==> config.mk <==
export PLATFORM = asap7
export DESIGN_NAME = intersection_scheduler
export DESIGN_NICKNAME = d
export VERILOG_FILES = /design/src/rtl/intersection_scheduler.sv
export SDC_FILE = /design/constraint.sdc
export NUM_CORES = 1
export LEC_CHECK = 0
export ABC_AREA = 1
export BUFFER_PORTS_ARGS = -buffer_cell BUFx2_ASAP7_75t_R
export CORE_MARGIN = 0.5
export CORE_UTILIZATION = 56
export CORNER = TC
export DETAILED_ROUTE_END_ITERATION = 8
export GPL_TIMING_DRIVEN = 0
export PLACE_DENSITY = 0.84
export SLEW_MARGIN = 10
export SYNTH_ARGS = -nofsm -noshare
export SYNTH_HDL_FRONTEND = slang
export SYNTH_SLANG_ARGS = --single-unit
==> constraint.sdc <==
# times in ps, capacitances in fF
create_clock -name clk -period 330 [get_ports clk]
set_input_delay 0 -clock clk [delete_from_list [all_inputs] [get_ports clk]]
set_output_delay 0 -clock clk [all_outputs]
set_load 1 [all_outputs]
==> src/rtl/intersection_scheduler.sv <==
// Two-direction traffic-light phase sequencer with per-second countdown,
// latched pedestrian requests, walk indicators and green truncation on cross-walk demand.
module intersection_scheduler #(
  parameter int GREEN_SEC  = 20,
  parameter int YELLOW_SEC = 3,
  parameter int ALLRED_SEC = 2,
  parameter int SHORT_SEC  = 5
) (
  input  logic       clk,
  input  logic       rst_n,
  input  logic       en,
  input  logic       sec_tick,
  input  logic       ped_req_ns,
  input  logic       ped_req_ew,
  output logic       ns_g,
  output logic       ns_y,
  output logic       ns_r,
  output logic       ew_g,
  output logic       ew_y,
  output logic       ew_r,
  output logic       walk_ns,
  output logic       walk_ew,
  output logic [4:0] count,
  output logic [2:0] phase
);

  localparam logic [2:0] NS_GREEN  = 3'd0;
  localparam logic [2:0] NS_YELLOW = 3'd1;
  localparam logic [2:0] ALLRED_1  = 3'd2;
  localparam logic [2:0] EW_GREEN  = 3'd3;
  localparam logic [2:0] EW_YELLOW = 3'd4;
  localparam logic [2:0] ALLRED_2  = 3'd5;

  localparam logic [4:0] GREEN_C  = 5'(GREEN_SEC);
  localparam logic [4:0] YELLOW_C = 5'(YELLOW_SEC);
  localparam logic [4:0] ALLRED_C = 5'(ALLRED_SEC);
  localparam logic [4:0] SHORT_C  = 5'(SHORT_SEC);

  // Lamp vector order: {ns_g, ns_y, ns_r, ew_g, ew_y, ew_r}
  localparam logic [5:0] LAMPS_ALLRED = 6'b001_001;

  logic [2:0] phase_reg, phase_next;
  logic [4:0] count_reg, count_next;
  logic       pend_ns_reg, pend_ns_next;
  logic       pend_ew_reg, pend_ew_next;
  logic       served_ns_reg, served_ns_next;
  logic       served_ew_reg, served_ew_next;
  logic [5:0] lamp_reg, lamp_next;
  logic [1:0] walk_reg, walk_next;
  logic       trunc;
  logic       enter_ns;
  logic       enter_ew;
  logic [2:0] succ;

  function automatic logic [4:0] phase_dur(input logic [2:0] p);
    case (p)
      NS_GREEN, EW_GREEN:   phase_dur = GREEN_C;
      NS_YELLOW, EW_YELLOW: phase_dur = YELLOW_C;
      default:              phase_dur = ALLRED_C;
    endcase
  endfunction

  // State register: every output is a flop, updated with the phase.
  always_ff @(posedge clk or negedge rst_n) begin
    if (!rst_n) begin
      phase_reg     <= ALLRED_2;
      count_reg     <= ALLRED_C;
      pend_ns_reg   <= 1'b0;
      pend_ew_reg   <= 1'b0;
      served_ns_reg <= 1'b0;
      served_ew_reg <= 1'b0;
      lamp_reg      <= LAMPS_ALLRED;
      walk_reg      <= 2'b00;
    end else begin
      phase_reg     <= phase_next;
      count_reg     <= count_next;
      pend_ns_reg   <= pend_ns_next;
      pend_ew_reg   <= pend_ew_next;
      served_ns_reg <= served_ns_next;
      served_ew_reg <= served_ew_next;
      lamp_reg      <= lamp_next;
      walk_reg      <= walk_next;
    end
  end

  // Next-state logic: recovery, truncation, then the tick-driven countdown.
  always_comb begin
    phase_next = phase_reg;
    count_next = count_reg;
    succ       = (phase_reg == ALLRED_2) ? NS_GREEN : phase_reg + 3'd1;
    trunc      = en && (count_reg > SHORT_C) &&
                 (((phase_reg == NS_GREEN) && pend_ew_reg) ||
                  ((phase_reg == EW_GREEN) && pend_ns_reg));
    if (phase_reg > ALLRED_2) begin
      phase_next = ALLRED_2;
      count_next = ALLRED_C;
    end else if (trunc) begin
      count_next = SHORT_C;
    end else if (en && sec_tick) begin
      if (count_reg > 5'd1) begin
        count_next = count_reg - 5'd1;
      end else begin
        phase_next = succ;
        count_next = phase_dur(succ);
      end
    end

    // Entry into a green clears its pending flag and decides whether walk is shown.
    enter_ns       = (phase_next == NS_GREEN) && (phase_reg != NS_GREEN);
    enter_ew       = (phase_next == EW_GREEN) && (phase_reg != EW_GREEN);
    pend_ns_next   = enter_ns ? 1'b0 : (pend_ns_reg | ped_req_ns);
    pend_ew_next   = enter_ew ? 1'b0 : (pend_ew_reg | ped_req_ew);
    served_ns_next = enter_ns ? (pend_ns_reg | ped_req_ns) : served_ns_reg;
    served_ew_next = enter_ew ? (pend_ew_reg | ped_req_ew) : served_ew_reg;
  end

  // Output logic, evaluated on the upcoming phase so outputs move with it.
  always_comb begin
    lamp_next = LAMPS_ALLRED;
    case (phase_next)
      NS_GREEN:  lamp_next = 6'b100_001;
      NS_YELLOW: lamp_next = 6'b010_001;
      EW_GREEN:  lamp_next = 6'b001_100;
      EW_YELLOW: lamp_next = 6'b001_010;
      default:   lamp_next = LAMPS_ALLRED;
    endcase
    walk_next = {served_ns_next && (phase_next == NS_GREEN),
                 served_ew_next && (phase_next == EW_GREEN)};
  end

  assign {ns_g, ns_y, ns_r, ew_g, ew_y, ew_r} = lamp_reg;
  assign walk_ns = walk_reg[1];
  assign walk_ew = walk_reg[0];
  assign count   = count_reg;
  assign phase   = phase_reg;

endmodule

Word level (Yosys, flattened, before mapping) --
Cells that the tools add are included.
Word-level totals: bits of input ports 6, flip-flop bits (word level) 20
Cells by class: eq/ne operators 9, reduce and logical (&&, ||, !) cells 17, multiplexer cells 15, $lt $le $gt $ge 3, bitwise gates (word level) 2, add/subtract/negate cells 2
Operator list (count):
- $pmux W6 S4 | 1
- $mux W5 | 4
- $mux W3 | 5
- $pmux W5 S2 | 1
- $eq A3 B2 Y1 const B | 3
- $eq A3 B3 Y1 const B | 3
- $logic_and A1 B1 Y1 | 9
- $logic_not A3 Y1 | 3
- $eq A3 B1 Y1 const B | 2
- $reduce_bool A3 Y1 | 2
- $gt A5 B1 Y1 const B | 1
- $gt A5 B3 Y1 const B | 1
- $sub A5 B1 Y5 const B | 1
- $mux W1 | 4
- $reduce_or A2 Y1 | 2
- $add A3 B1 Y3 const B | 1
- $gt A3 B3 Y1 const B | 1
- $ne A3 B2 Y1 const B | 1
- $or A1 B1 Y1 | 2
- $logic_or A1 B1 Y1 | 1

Depth between registers and ports, before layout --
word-level depth 10, depth in mapped cells 9, gate-level depth less buffers 8

Worst setup path after synthesis --
No wires, ideal clock.
path type register to register, start point register count_reg[1], in the netlist count[1], end point register walk_reg[1], path buffers 0, cell stages (with the launch flop) 8, arrival time 246.2 ps, path slack 57.1 ps, setup time 26.7 ps, period minus slack after synthesis 272.9 ps, cell sequence DFFASRHQNx1 > NAND2x2 > NOR2x2 > NAND3x2 > NOR2x2 > AOI21x1 > INVx3 > NOR3x2
On the way: word-level cells in the longest chain between the ends 9
Ends and longest elaborated chain:
- start: declaration | line 43 | logic [4:0] count_reg, count_next;
- start signal: assignment | line 76 | count_reg <= count_next;
- $gt A5 B1 Y1 / $gt A5 B3 Y1 (equally long branches) | line 100, 91
- $mux W3 / $logic_and A1 B1 Y1 (equally long branches) | line 100, 91
- $mux W3 / $logic_and A1 B1 Y1 (equally long branches) | line 99, 91
- $mux W3 (*) | line 97 | end else if (trunc) begin
- $mux W3 (*) | line 94 | if (phase_reg > ALLRED_2) begin
- via phase_next[2] | line 42 | logic [2:0] phase_reg, phase_next;
- $logic_not A3 Y1 (*) | line 109, 127
- $logic_and A1 B1 Y1 | line 109 | enter_ns = (phase_next == NS_GREEN) && (phase_reg != NS_GREEN);
- $mux W1 | line 113 | served_ns_next = enter_ns ? (pend_ns_reg | ped_req_ns) : served_ns_reg;
- $logic_and A1 B1 Y1 (*) | line 127 | walk_next = {served_ns_next && (phase_next == NS_GREEN),
- via walk_next[1] | line 49 | logic [1:0] walk_reg, walk_next;
- end signal: assignment | line 82 | walk_reg <= walk_next;
- end: declaration | line 49
The timed path passes the listed nets; every way through them passes the cells marked *. A chain may end at the register's enable or synchronous reset.

Final worst setup path --
Ends and elaborated chain as after synthesis.

==> impl_results.md <==
- Outcome: finished, final reports clean
- Share of cells above drive strength 1: 33.7%
- Setup Crit Path Kind: reg -> reg
- Io pins: 22
- Core Area: 32.1 µm²
- # DRC: 0
- RSZ-0062 raised after global routing: false
- Yosys warnings: 1
- Placer Congestion: 0.491
- Worst slew pin tran: 93.9 ps
- Reg2Reg Setup Slack: 37 ps
- IR drop worst, VDD: 0.00960 V
- Worst Setup EP: walk_reg[1]
- Max Cap Viol: 0
- R2r startpoint: count[1]
- Fin nets: 191
- Starting Density: 57.1%
- Pwr Density: 16700 nW/µm²
- Worst Path Arrival: 323 ps
- Crit end category: flip-flop
- Min Clock Period, post-route: 293 ps
- Worst EP required: 360 ps
- Root buffer cell: BUFx2
- Routed Antenna Nets: 0
- Final wirelength: 277 µm
- Number of global-route vias before repair: 1138
- Max Buffers Root-to-Sink: 2
- Max Fanout on Critical Path: 6
- WL/cell: 1.23 µm
- Placement Rows: 21
- Final period utilization: 88.9%
- Fillers: 182
- H-tree Lvls: 1
- Startpoint Class: flip-flop
- Drt pass-1 iters: 2
- Area of the multi-input gates: 9.27 µm²
- Via count: 1196
- Die Y: 6.73 µm
- Worst Setup Slack, final: 36.6 ps
- Synth Register Bits: 20
- Die footprint: 45.3 µm²
- Final setup vio count: 0
- Area share of the largest cell type after synthesis: 41.3%
- DR iter-0 viols: 18
- Max reg flops: 6
- Synth top area cells: DFFASRHQNx1 41%, NOR2x1 9.5%, NAND2x1 7.6%, INVx1 5.0%, NOR2x2 4.8%
- First-pass GRT wire length: 467 µm
- Sink Count: 20
- Port Buffer Count: 21
- TritonCTS clock tree: built
- Crit path launch: count[1]
- Clk slew on worst S/H paths: 36 ps
- Pre-CTS WS: 38.6 ps
- Post-synthesis sequential area ratio: 41.3%
- Leakage power: 15.3 nW
- Hpwl dp: 229 µm
- Worst-Skew Late Latency: 48 ps
- Reg2reg end: walk_reg[1]
- R2R depth: 7
- Horiz. Die Dim: 6.73 µm
- Largest net degree at the start of global routing: 21
- Antenna cell count: 0
- Inserted Clock Buffers: 3
- Area Overhead vs Synth: 23.9%
- Post-DR vias/cell: 5.29
- Setup Skew: 4.49 ps
- Peak Freq: 3410 MHz
- Worst hold path type: in -> async
- Final Hold Vio Count: 0
- Synthesized area per cell: 0.138 µm²
- Setup_tns: 0 ps
- Relative slew margins: 70.7%
- Distinct cell type count after synthesis: 25
- Post-Syn Area: 18.4 µm²
- GRT Overall Usage: 8.37%
- FF+latch area: 7.58 µm²
- Gr ovfl total: 0
- Slew Limit Fails: 0
- Leading area contributor after synthesis: DFFASRHQNx1
- Cell count after synthesis: 133
==> synth_stat cells <==
master and number:
NAND2x1 16, OAI21x1 6, XNOR2x2 1, NAND2x2 4, AND2x2 3, NOR2x2 6
NOR2x1 20, BUFx3 2, OR3x1 1, OA21x2 4, TIEHIx1 1, INVx3 2
DFFASRHQNx1 20, AND3x1 4, INVx2 4, NAND3x2 1, AND2x6 1, INVx1 21
XOR2x2 1, AOI21x1 6, AO21x1 2, NAND3x1 4, NOR3x1 1, NOR3x2 1
OR4x1 1
==> critical path, cell delays in order (launching register included) <==
cell and delay [ps]:
DFFASRHQNx1 87, NAND2x2 30, NOR2x2 29, NAND3x2 31
NOR2x2 23, AOI21x1 35, INVx3 22, NOR3x2 15
==> worst min path at each step <==
stage                     startpoint          end  slack (ps)  depth (start not counted)
after floorplan                rst_n     count[1]         -27                          0
after global placement         rst_n  lamp_reg[2]          16                          1
after detailed placement       rst_n  lamp_reg[2]          17                          1
after CTS                 ped_req_ns  pend_ns_reg           4                          4
after global routing      ped_req_ns  pend_ns_reg         0.9                          4
final                          rst_n  lamp_reg[2]           4                          4
==> cells by family after synthesis <==
| logic type | share of synthesized area, % |
|---|---|
| buffers and inverters | 8.02 |
| and+or+nand+nor | 37.9 |
| other | 0.238 |
| DFF | 41.3 |
| AOI/OAI and AO/OA | 10.8 |
| xor gates and xnor gates | 1.75 |
==> stage by stage <==
stage / cells / utilization [%] / cell area [µm²] / power (W) / hold WS (ps)
floorplan: 152 / - / 19.2 / 0.000306 / -26.7
global placement: 215 / 68.3 / 22.0 / 0.000345 / 16.3
detailed placement: 215 / 68.3 / 22.0 / 0.000349 / 16.8
CTS: 226 / 70.8 / 22.8 / 0.000383 / 3.92
global route: 226 / 70.8 / 22.8 / 0.000396 / 0.949
finish: 226 / 70.8 / 22.8 / 0.000381 / 3.58
==> layout by cell type, fill, tap and decap left out <==
| cell | n |
|---|---|
| AO21x1 | 2 |
| AND2x2 | 3 |
| BUFx3 | 2 |
| INVx3 | 3 |
| AND2x6 | 1 |
| XNOR2x2 | 1 |
| XOR2x2 | 1 |
| NAND2x2 | 4 |
| NAND3x1 | 4 |
| OR4x1 | 1 |
| NOR2x2 | 6 |
| OR3x1 | 1 |
| DFFASRHQNx1 | 20 |
| AND3x1 | 4 |
| INVx2 | 4 |
| INVx1 | 21 |
| NOR2x1 | 20 |
| BUFx2 | 31 |
| OA21x2 | 4 |
| AOI21x1 | 6 |
| NOR3x2 | 1 |
| NAND2x1 | 16 |
| NAND3x2 | 1 |
| OAI21x1 | 6 |
| TIEHIx1 | 20 |
| NOR3x1 | 1 |
==> per-layer routing <==
layer | track usage (%) | wire length (µm) | part of all wire [%] | up-vias
M1 | - | - | - | 480
M2 | 17.9 | 100 | 36 | 657
M3 | 18.7 | 151 | 55 | 43
M4 | 1.95 | 15 | 5.4 | 16
M5 | 2.30 | 9 | 3.2 | 0
M6 | 0 | 0 | 0 | 0
M7 | 0 | 0 | 0 | -
==> cell type report <==
class	count	share of cell area, %
clock buffers	3	0.961
flip-flops and latches	20	33.3
clock inverters	1	0.320
repair buffers	28	8.97
well taps	42	5.38
tie cells	20	3.84
inverters	27	5.70
multi-input cells	83	40.7
plain buffers	2	0.769
==> power breakdown <==
group          internal [W]  switching [W]  leakage [nW]
Sequential        0.0000976      0.0000193          3.46
Combinational     0.0000922       0.000138          11.5
Clock             0.0000107      0.0000229         0.281
Total              0.000200       0.000180          15.3
==> timing repair <==
action                                 CTS  global route
resized for setup                        0             0
endpoints found under the hold margin   24             0
setup buffers                            0             0
hold buffers                             7             0
Power figures use the tool's default switching activity.
